`config.mk`:
```
export PLATFORM = ihp-sg13g2
export DESIGN_NAME = rocketcpu_audio_regbank
export DESIGN_NICKNAME = d
export VERILOG_FILES = /design/src/rtl/rocketcpu_audio_pkg.sv /design/src/rtl/rocketcpu_wb_slave_if.sv /design/src/rtl/rocketcpu_audio_regbank.sv
export SDC_FILE = /design/constraint.sdc
export NUM_CORES = 2
export LEC_CHECK = 0
export ABC_AREA = 1
export BUFFER_PORTS_ARGS = -buffer_cell sg13g2_buf_4
export CAP_MARGIN = 20
export CORE_ASPECT_RATIO = 0.9
export CORE_MARGIN = 20
export CORE_UTILIZATION = 59
export DETAILED_ROUTE_END_ITERATION = 16
export PLACE_DENSITY = 0.93
export SYNTH_ARGS = -nofsm -noshare
export SYNTH_HDL_FRONTEND = slang
export SYNTH_SLANG_ARGS = --single-unit
```
`constraint.sdc`:
```
create_clock -name i_wb_clk -period 1.8 [get_ports i_wb_clk]
set_input_delay 0.09 -clock i_wb_clk [delete_from_list [all_inputs] [get_ports i_wb_clk]]
set_output_delay 0.09 -clock i_wb_clk [all_outputs]
set_load 0.01 [all_outputs]
```
`src/rtl/rocketcpu_audio_pkg.sv`:
```
// Shared constants, address-kind encoding and byte-merge helper for the audio register bank.
package rocketcpu_audio_pkg;

   localparam logic [31:0] DEF_RO_OFFSET   = 32'h0001_0000;
   localparam logic [31:0] DEF_CTRL_OFFSET = 32'h0000_8000;

   localparam int CTRL_COMMIT    = 0;
   localparam int CTRL_IMMEDIATE = 1;

   typedef enum logic [1:0] {
      KIND_UNMAPPED = 2'd0,
      KIND_RW       = 2'd1,
      KIND_RO       = 2'd2,
      KIND_CTRL     = 2'd3
   } kind_e;

   function automatic logic [31:0] merge(input logic [31:0] old_v,
                                         input logic [31:0] dat,
                                         input logic [3:0]  sel);
      logic [31:0] r;
      r = old_v;
      for (int k = 0; k < 4; k++) begin
         if (sel[k]) r[8*k +: 8] = dat[8*k +: 8];
      end
      return r;
   endfunction

endpackage

```
`src/rtl/rocketcpu_wb_slave_if.sv`:
```
// Wishbone accept/ack handshake and address classification for the audio register bank.
module rocketcpu_wb_slave_if
   import rocketcpu_audio_pkg::*;
#(
   parameter logic [31:0] BASE_ADDR   = 32'h1000_0000,
   parameter int          N_RW        = 16,
   parameter int          N_RO        = 4,
   parameter logic [31:0] RO_OFFSET   = DEF_RO_OFFSET,
   parameter logic [31:0] CTRL_OFFSET = DEF_CTRL_OFFSET
) (
   input  logic        i_clk,
   input  logic        i_rst_n,
   input  logic [31:0] i_adr,
   input  logic        i_cyc,
   output logic        o_accept,
   output logic        o_ack,
   output logic [1:0]  o_kind,
   output logic [5:0]  o_idx
);

   localparam logic [31:0] RW_SPAN   = 32'(4 * N_RW);
   localparam logic [31:0] RO_SPAN   = 32'(4 * N_RO);
   localparam logic [31:0] RO_BASE   = BASE_ADDR + RO_OFFSET;
   localparam logic [31:0] CTRL_ADDR = BASE_ADDR + CTRL_OFFSET;

   logic        ack_q;
   logic [31:0] off_rw;
   logic [31:0] off_ro;

   // The ack blocks a second accept, so a held cyc yields one access per two cycles.
   assign o_accept = i_cyc & ~ack_q;
   assign o_ack    = ack_q;

   always_ff @(posedge i_clk or negedge i_rst_n) begin
      if (!i_rst_n) ack_q <= 1'b0;
      else          ack_q <= o_accept;
   end

   // Offsets wrap modulo 2^32, so addresses below a window land far above its span.
   assign off_rw = i_adr - BASE_ADDR;
   assign off_ro = i_adr - RO_BASE;

   always_comb begin
      o_kind = KIND_UNMAPPED;
      o_idx  = 6'd0;
      if (off_rw < RW_SPAN) begin
         o_kind = KIND_RW;
         o_idx  = off_rw[7:2];
      end else if (off_ro < RO_SPAN) begin
         o_kind = KIND_RO;
         o_idx  = off_ro[7:2];
      end else if (i_adr[31:2] == CTRL_ADDR[31:2]) begin
         o_kind = KIND_CTRL;
      end
   end

endmodule

```
`src/rtl/rocketcpu_audio_regbank.sv`:
```
// Double-buffered Wishbone parameter bank: shadow writes become active together on a sample tick.
module rocketcpu_audio_regbank
   import rocketcpu_audio_pkg::*;
#(
   parameter logic [31:0] BASE_ADDR   = 32'h1000_0000,
   parameter int          N_RW        = 16,
   parameter int          N_RO        = 4,
   parameter logic [31:0] RO_OFFSET   = DEF_RO_OFFSET,
   parameter logic [31:0] CTRL_OFFSET = DEF_CTRL_OFFSET
) (
   input  logic                  i_wb_clk,
   input  logic                  i_wb_rst_n,
   input  logic [31:0]           i_wb_adr,
   input  logic [31:0]           i_wb_dat,
   input  logic [3:0]            i_wb_sel,
   input  logic                  i_wb_we,
   input  logic                  i_wb_cyc,
   output logic [31:0]           o_wb_rdt,
   output logic                  o_wb_ack,
   input  logic                  i_sample_tick,
   input  logic [32*N_RO-1:0]    i_iparam,
   output logic [32*N_RW-1:0]    o_param,
   output logic                  o_commit
);

   logic        accept;
   logic [1:0]  kind;
   logic [5:0]  idx;

   logic [31:0] shadow_q [N_RW];
   logic [31:0] shadow_d [N_RW];
   logic [31:0] active_q [N_RW];
   logic [31:0] active_d [N_RW];
   logic [31:0] snap_q   [N_RO];
   logic        pending_q, pending_d;
   logic        immediate_q, immediate_d;
   logic [31:0] rdt_q, rdt_d;
   logic        commit_q, commit_d;

   logic commit_fire;
   logic rw_write;
   logic ctrl_write;

   rocketcpu_wb_slave_if #(
      .BASE_ADDR  (BASE_ADDR),
      .N_RW       (N_RW),
      .N_RO       (N_RO),
      .RO_OFFSET  (RO_OFFSET),
      .CTRL_OFFSET(CTRL_OFFSET)
   ) u_if (
      .i_clk   (i_wb_clk),
      .i_rst_n (i_wb_rst_n),
      .i_adr   (i_wb_adr),
      .i_cyc   (i_wb_cyc),
      .o_accept(accept),
      .o_ack   (o_wb_ack),
      .o_kind  (kind),
      .o_idx   (idx)
   );

   assign commit_fire = i_sample_tick & pending_q;
   assign rw_write    = accept & i_wb_we & (kind == KIND_RW);
   assign ctrl_write  = accept & i_wb_we & (kind == KIND_CTRL) & i_wb_sel[0];

   always_comb begin
      shadow_d    = shadow_q;
      active_d    = active_q;
      pending_d   = pending_q;
      immediate_d = immediate_q;
      rdt_d       = rdt_q;
      commit_d    = commit_fire;

      // The commit copies the pre-write shadow; a same-cycle write only lands in shadow.
      if (commit_fire) begin
         active_d  = shadow_q;
         pending_d = 1'b0;
      end

      for (int i = 0; i < N_RW; i++) begin
         if (rw_write && idx == 6'(i)) begin
            shadow_d[i] = merge(shadow_q[i], i_wb_dat, i_wb_sel);
            if (immediate_q) begin
               active_d[i] = merge(active_d[i], i_wb_dat, i_wb_sel);
               commit_d    = 1'b1;
            end
         end
      end

      // Setting pending wins over a same-cycle commit clear, deferring to the next tick.
      if (ctrl_write) begin
         if (i_wb_dat[CTRL_COMMIT]) pending_d = 1'b1;
         immediate_d = i_wb_dat[CTRL_IMMEDIATE];
      end

      if (accept) begin
         rdt_d = 32'd0;
         unique case (kind)
            KIND_RW: begin
               for (int i = 0; i < N_RW; i++) if (idx == 6'(i)) rdt_d = shadow_q[i];
            end
            KIND_RO: begin
               for (int j = 0; j < N_RO; j++) if (idx == 6'(j)) rdt_d = snap_q[j];
            end
            KIND_CTRL: rdt_d = {30'd0, immediate_q, pending_q};
            default:   rdt_d = 32'd0;
         endcase
      end
   end

   // NOTE: the register arrays are reset as well, because o_param must read 0 straight out of reset.
   always_ff @(posedge i_wb_clk or negedge i_wb_rst_n) begin
      if (!i_wb_rst_n) begin
         for (int i = 0; i < N_RW; i++) begin
            shadow_q[i] <= 32'd0;
            active_q[i] <= 32'd0;
         end
         for (int j = 0; j < N_RO; j++) snap_q[j] <= 32'd0;
         pending_q   <= 1'b0;
         immediate_q <= 1'b0;
         rdt_q       <= 32'd0;
         commit_q    <= 1'b0;
      end else begin
         shadow_q    <= shadow_d;
         active_q    <= active_d;
         pending_q   <= pending_d;
         immediate_q <= immediate_d;
         rdt_q       <= rdt_d;
         commit_q    <= commit_d;
         if (i_sample_tick) begin
            for (int j = 0; j < N_RO; j++) snap_q[j] <= i_iparam[32*j +: 32];
         end
      end
   end

   for (genvar g = 0; g < N_RW; g++) begin : g_param
      assign o_param[32*g +: 32] = active_q[g];
   end

   assign o_wb_rdt = rdt_q;
   assign o_commit = commit_q;

endmodule

```
# Word level (Yosys, flattened, before mapping)
# Index checks and enable logic that the tools add are counted.
[op_classes]
addsub = 2
n_lt_le_gt_ge = 2
eq_ne = 19
muxes = 158
bitwise_logic = 7
reduce_logical = 81
[ops]
columns = ["op", "n"]
rows = [
  ["32-bit two-way mux", 52],
  ["512-bit two-way mux", 1],
  ["8-bit two-way mux", 64],
  ["2-bit AND reduction", 64],
  ["32-bit one-hot mux with 3 select lines", 1],
  ["32-bit by 29-bit subtractor with 32-bit output (second input constant)", 2],
  ["6-bit by 4-bit equality test with 1-bit output (second input constant)", 8],
  ["1-bit two-way mux", 35],
  ["32-bit by 5-bit less-than comparator with 1-bit output (second input constant)", 1],
  ["32-bit by 7-bit less-than comparator with 1-bit output (second input constant)", 1],
  ["30-bit by 27-bit equality test with 1-bit output (second input constant)", 1],
  ["6-bit by 3-bit equality test with 1-bit output (second input constant)", 4],
  ["1-bit logical AND", 16],
  ["6-bit by 2-bit equality test with 1-bit output (second input constant)", 2],
  ["6-bit two-way mux", 2],
  ["1-bit bitwise AND", 6],
  ["6-bit by 1-bit equality test with 1-bit output (second input constant)", 1],
  ["6-bit zero test", 1],
  ["2-bit two-way mux", 3],
  ["2-bit equality test (second input constant)", 2],
  ["2-bit by 1-bit equality test with 1-bit output (second input constant)", 1],
  ["1-bit NOT", 1],
]
[totals]
register_bits = 1188
input_bits = 201
elab_cells = 358

# Logic depth before layout (Yosys ltp)
[depth]
word_depth = 38
depth_mapped = 21
ltp_nobuf = 17

# Cells and area by module
# Synthesis repeated with hierarchy kept, for this count alone.
[unflattened]
hier_cells = 7123
hier_area_um2 = 108056.0
[modules_own_cells]
columns = ["mod", "instances", "cells_per_inst", "area_per_inst_um2", "seq_area_each_um2"]
rows = [
  ["rocketcpu_audio_regbank", 1, 7067, 107544.3, 58149.7],
  ["rocketcpu_wb_slave_if", 1, 56, 511.7, 49.0],
]

# Worst setup path before layout
# No wires, ideal clock.
[synth_timing]
path_kind = "input -> register"
start = "in i_wb_adr[19]"
end = "reg active_q, in the netlist o_param[358]"
setup_ns = 0.121
arrival_time_ns = 1.484
required_time_ns = 1.679
path_slack_ns = 0.195
stages = 21
path_buffers = 7
path_cell_list = "nor2_2 nand2_2 nor2_2 buf_8 nand2_2 nor2_2 nand2_2 buf_8 a21oi_2 buf_8 nand2_2 buf_4 nor2_2 nand2_2 buf_8 nor2_2 buf_8 buf_16 nor3_2 a21oi_2 o21ai_1"
[synth_between]
elab_chain_len = 8
word_cells_on_any_way = 15
classes_between = "add/sub (2); order compare (2); eq/ne (3); mux (6); bitwise (1); reduce/logical (1)"
[synth_rtl]
columns = ["element", "line", "text"]
rows = [
  ["from (decl)", "rocketcpu_audio_regbank.sv:13", "input logic [31:0] i_wb_adr,"],
  ["32-bit by 29-bit subtractor with 32-bit output or 30-bit by 27-bit equality test with 1-bit output (tied branches)", "rocketcpu_wb_slave_if.sv:41, rocketcpu_wb_slave_if.sv:52", ""],
  ["32-bit by 5-bit less-than comparator with 1-bit output or 2-bit two-way mux (tied branches)", "rocketcpu_wb_slave_if.sv:49, rocketcpu_wb_slave_if.sv:52", ""],
  ["2-bit two-way mux", "rocketcpu_wb_slave_if.sv:49", "end else if (off_ro < RO_SPAN) begin"],
  ["2-bit two-way mux", "rocketcpu_wb_slave_if.sv:46", "if (off_rw < RW_SPAN) begin"],
  ["2-bit by 1-bit equality test with 1-bit output", "rocketcpu_audio_regbank.sv:62", "assign rw_write = accept & i_wb_we & (kind == KIND_RW);"],
  ["1-bit bitwise AND", "rocketcpu_audio_regbank.sv:62", ""],
  ["1-bit logical AND *", "rocketcpu_audio_regbank.sv:80", "if (rw_write && idx == 6'(i)) begin"],
  ["32-bit two-way mux *", "rocketcpu_audio_regbank.sv:80", ""],
  ["to (signal assigned)", "rocketcpu_audio_regbank.sv:124", "active_q <= active_d;"],
  ["to (decl)", "rocketcpu_audio_regbank.sv:32", "logic [31:0] active_q [N_RW];"],
]
# Every way passes the cells marked *; elsewhere a longest branch is shown, timed or not.
# A chain may end at the register's enable or synchronous reset.

# Worst setup path in the final report
[layout_timing]
start = "in i_wb_adr[22]"
end = "reg rdt_q[15] (netlist: o_wb_rdt[15])"
[layout_between]
elab_chain_len = 22
word_cells_on_any_way = 50
classes_between = "add/sub (2); order compare (2); eq/ne (19); mux (26); reduce/logical (1)"
[layout_rtl]
columns = ["element", "line", "text"]
rows = [
  ["32-bit by 29-bit subtractor with 32-bit output", "rocketcpu_wb_slave_if.sv:41", "assign off_ro = i_adr - RO_BASE;"],
  ["32-bit by 5-bit less-than comparator with 1-bit output", "rocketcpu_wb_slave_if.sv:49", ""],
  ["6-bit two-way mux", "rocketcpu_wb_slave_if.sv:49", ""],
  ["6-bit two-way mux", "rocketcpu_wb_slave_if.sv:46", ""],
  ["6-bit zero test", "rocketcpu_audio_regbank.sv:99, rocketcpu_audio_regbank.sv:102", ""],
  ["32-bit two-way mux (16 in a row)", "rocketcpu_audio_regbank.sv:99", "for (int i = 0; i < N_RW; i++) if (idx == 6'(i)) rdt_d = shadow_q[i];"],
  ["32-bit one-hot mux with 3 select lines *", "rocketcpu_audio_regbank.sv:97", "unique case (kind)"],
  ["to (signal assigned)", "rocketcpu_audio_regbank.sv:127", "rdt_q <= rdt_d;"],
  ["to (decl)", "rocketcpu_audio_regbank.sv:37", "logic [31:0] rdt_q, rdt_d;"],
]
# Marked as above.

==> parameters.txt <==
Parameter                              Value

Setup path
  Longest individual stage delay on the worst path    0.30 ns
  Cell Chain, Critical Path    buf_4 -> nor2_2 -> nand2_2 -> buf_2 -> nor2_1 -> nand2_1 -> nor2b_2 -> buf_2 -> nand3_1 -> buf_4 -> nand3_1 -> buf_1 -> nor2_1 -> nor2_1 -> nand2_1 -> nor2_1 -> nand3_1 -> nand2_1 -> a21oi_1
  Critical-path cell with the highest stage delay    sg13g2_nand3_1
  Sort of element at the start of the critical path    primary input
  Arrival time at the worst endpoint    2.51 ns
  Data required, critical path    between 2 and 2.5 ns
  Critical path capture point type    register
  Cell seen most often among critical-path stages    sg13g2_nor2_1
  Start-to-end type of the worst setup path    in2reg
  Worst-path fanout max    6

Global route
  Overflow left after global routing    0
  Via count of the first global-routing pass    ~66,000
  GRT Total Usage    approximately a quarter
  Number of antenna violations at the first check in global routing    0
  First-pass GRT wire length    592,000 µm
  Pin count of the biggest net entering global routing    17

Run status
  Run status    finished with violations
  Failing checks    max-fanout violations, negative setup slack

Cells and area
  Core Util, Final    between 70% and 80%
  Area growth from synthesis to final layout    27.8%
  Final net count    between 9,000 and 10,000
  Final design area excluding fillers    about 0.14 mm²
  Fraction of layout instances using a drive strength above 1    approximately a fifth
  Number of inserted filler cells in the final layout    6,054

Timing
  Final Hold Vio Count    0
  Setup skew after layout    around 0.017 ns
  Worst path setup slack after routing    -0.411 ns
  Final setup violation count    roughly 700
  Max_slew headroom    between 80% and 90%
  Max-fanout violation count    1
  Total negative slack    -70.21 ns
  Tightest Pin Transition    between 0.4 and 0.5 ns
  Final period demand of the worst path    approximately 2.2 ns
  Max Slew Vio Count    0
  Maximum operating frequency    about 0.45 GHz
  Unrepaired setup endpoints after global routing    yes
  Crit share post-route    123%

Pwr
  Ratio of total power to cell area    roughly 450 mW/mm²
  Leak pwr    about 4.3 µW
  IR Drop Worst-Case VDD    around 0.015 V

Routing
  First-iteration detailed-routing DRC count    13,490
  Overall via count from detail_route    roughly 76,000
  Vias per cell    8.32
  Final WL    around 450,000 µm
  Length of the first detailed-routing pass in iterations    17
  Average wire length per cell after detail routing    49.8 µm
  Number of nets still failing antenna checks after routing    0
  # DRC    0

Floorplan
  Initial core utilization    59.5%
  Total die area    0.224 mm²
  Number of ports placed on the die boundary    747
  Number of placement rows    between 100 and 150
  Core area    approximately 0.19 mm²
  Chip Height    between 400 and 500 µm
  X dimension of the die    ~500 µm
  Tap cell count    0

Synthesis
  Post-synthesis register bit count    1,188
  Fraction of the yosys area taken by sequential cells    a little over half
  Post-synthesis xor/xnor area fraction    0%
  Warnings from Yosys    1
  Count of distinct cell types in the synthesized netlist    31
  Compound-cell area share of the yosys netlist    14.2%
  Nets in the synthesized netlist    7,371
  Post-synthesis simple-gate area fraction    about a fifth
  Main combinational cell family by area after synthesis    simple AND/OR/NAND/NOR gates
  Average instance area after synthesis    around 15 µm²
  Main synth FF type    sg13g2_dfrbpq_1
  Synthesized instance count    around 7,000
  Cell area after technology mapping    around 0.11 mm²
  Share of synthesized area spent on multiplexers    1.57%

Clock network
  Worst-Skew Late Latency    roughly 0.43 ns
  CTS root buffer    sg13g2_buf_16
  TritonCTS clock tree    built
  Sinks on Clock Net    1,188
  Max clock buf depth    4
  Clock transition at the registers of the reported paths    around 0.03 ns
  Htree depth    5
  Inserted Clock Buffers    198

Placed design
  Final RePlAce weighted congestion    0.628
  Quantity of I/O buffers inserted on ports    roughly 740
  Placed instance area    around 0.13 mm²
  HPWL reported at the end of detailed placement    between 200,000 and 300,000 µm

Flow run
  Max capacitance violation total    0

Min path
  Worst hold-check path type    in2reg
Yosys cell counts, drive strengths merged, types with 96 or more instances:
| cell type | count | area [µm²] |
|---|---|---|
| dfrbpq | 1188 | 58200 |
| nand2 | 1006 | 7400 |
| inv | 852 | 4680 |
| o21ai | 814 | 7380 |
| a21oi | 735 | 6810 |
| buf | 731 | 8710 |
| nor2 | 731 | 5460 |
| nor3 | 415 | 3870 |
| nand4 | 223 | 2430 |
| nand3 | 126 | 1140 |
| a221oi | 103 | 1500 |
| nor2b | 102 | 940 |
| mux2 | 96 | 1740 |
power by group:
part / internal, µW / switching, µW / total, µW
combinational: 906 / 1620 / 2530
clock: 16900 / 9620 / 26500
sequential: 35000 / 246 / 35300
critical path: cells and delay by family:
family,cells,cell delay [ns]
and+or+nand+nor,13,1.70
AOI/OAI and AO/OA,1,0.09
buffers and inverters,5,0.65
metrics by stage:
step / setup WS (ns) / power, µW / hold slack (ns) / std cells
2_1_floorplan: 0.195 / 36000 / 0.187 / 7170
3_3_place_gp: -0.764 / 37200 / 0.257 / 8675
3_5_place_dp: -0.795 / 37300 / 0.261 / 8676
4_1_cts: 0.00851 / 62700 / 0.112 / 9071
5_1_grt: -0.194 / 64600 / 0.117 / 9123
6_report: -0.411 / 64300 / 0.232 / 9125
cell usage in the layout (no fill, tap or decap), types with 92 or more instances in the layout:
master,Yosys,layout
sg13g2_buf_8,109,136
sg13g2_buf_2,189,282
sg13g2_nor3_1,400,394
sg13g2_mux2_1,96,96
sg13g2_buf_1,291,915
sg13g2_buf_4,134,962
sg13g2_nand2_1,979,932
sg13g2_nand4_1,223,223
sg13g2_inv_1,840,838
sg13g2_dfrbpq_1,1188,1187
sg13g2_o21ai_1,814,814
sg13g2_a21oi_1,709,683
sg13g2_nor2_1,687,628
sg13g2_dlygate4sd3_1,0,174
sg13g2_nor2b_1,98,92
sg13g2_nor2_2,44,103
sg13g2_a221oi_1,103,103
sg13g2_buf_16,8,214
sg13g2_nand3_1,126,126
per-layer routing:
layer   share of wire [%]  track usage [%]  routed length (µm)
Metal5                4.1             1.05               18700
Metal2                 36             51.5              165000
Metal3                 36             32.5              165000
Metal4                 23             12.2              106000
final timing paths:
kind                       depth (start not counted)  slack (ns)             to    startpoint
setup / recovery                                  19       -0.41   o_wb_rdt[15]  i_wb_adr[22]
hold / removal                                     7        0.23      pending_q  i_wb_adr[15]
setup reg to reg                                  12       -0.19    o_param[75]    u_if.o_ack
hold reg to reg                                    2        0.29   shadow_q[94]  shadow_q[94]
max in group asynchronous                          6        0.25  shadow_q[442]    i_wb_rst_n
min in group asynchronous                          2        0.32   o_param[179]    i_wb_rst_n
area by class of cell:
type,count,area [µm²],area share (%)
Multi-Input combinational cell,4399,39800,28.1
Inverter,852,4680,3.31
Clock buffer,209,9480,6.69
Clock inverter,1,10.9,0.00769
Antenna cell,2,10.9,0.00769
Sequential cell,1188,58200,41.1
Timing Repair Buffer,2474,29400,20.8
sequential cells by signal, summed over array words and instances (netlist names):
| name | cells |
|---|---|
| immediate_q | 1 |
| u_if.o_ack | 1 |
| o_wb_rdt | 32 |
| o_commit | 1 |
| shadow_q | 512 |
| snap_q | 128 |
| pending_q | 1 |
| o_param | 512 |
cell families after synthesis:
family	count (synthesis)
AOI/OAI and AO/OA	1659
muxes	96
DFF	1188
and+or+nand+nor	2644
buffers and inverters	1583
repair_timing:
item,CTS,global route
gates resized for setup,37,238
hold buffers,174,0
hold endpoints to repair,369,0
setup buffers,11,57
pin swaps,8,81
endpoints found under the setup margin,608,546
(Power assumes the default switching activity.)
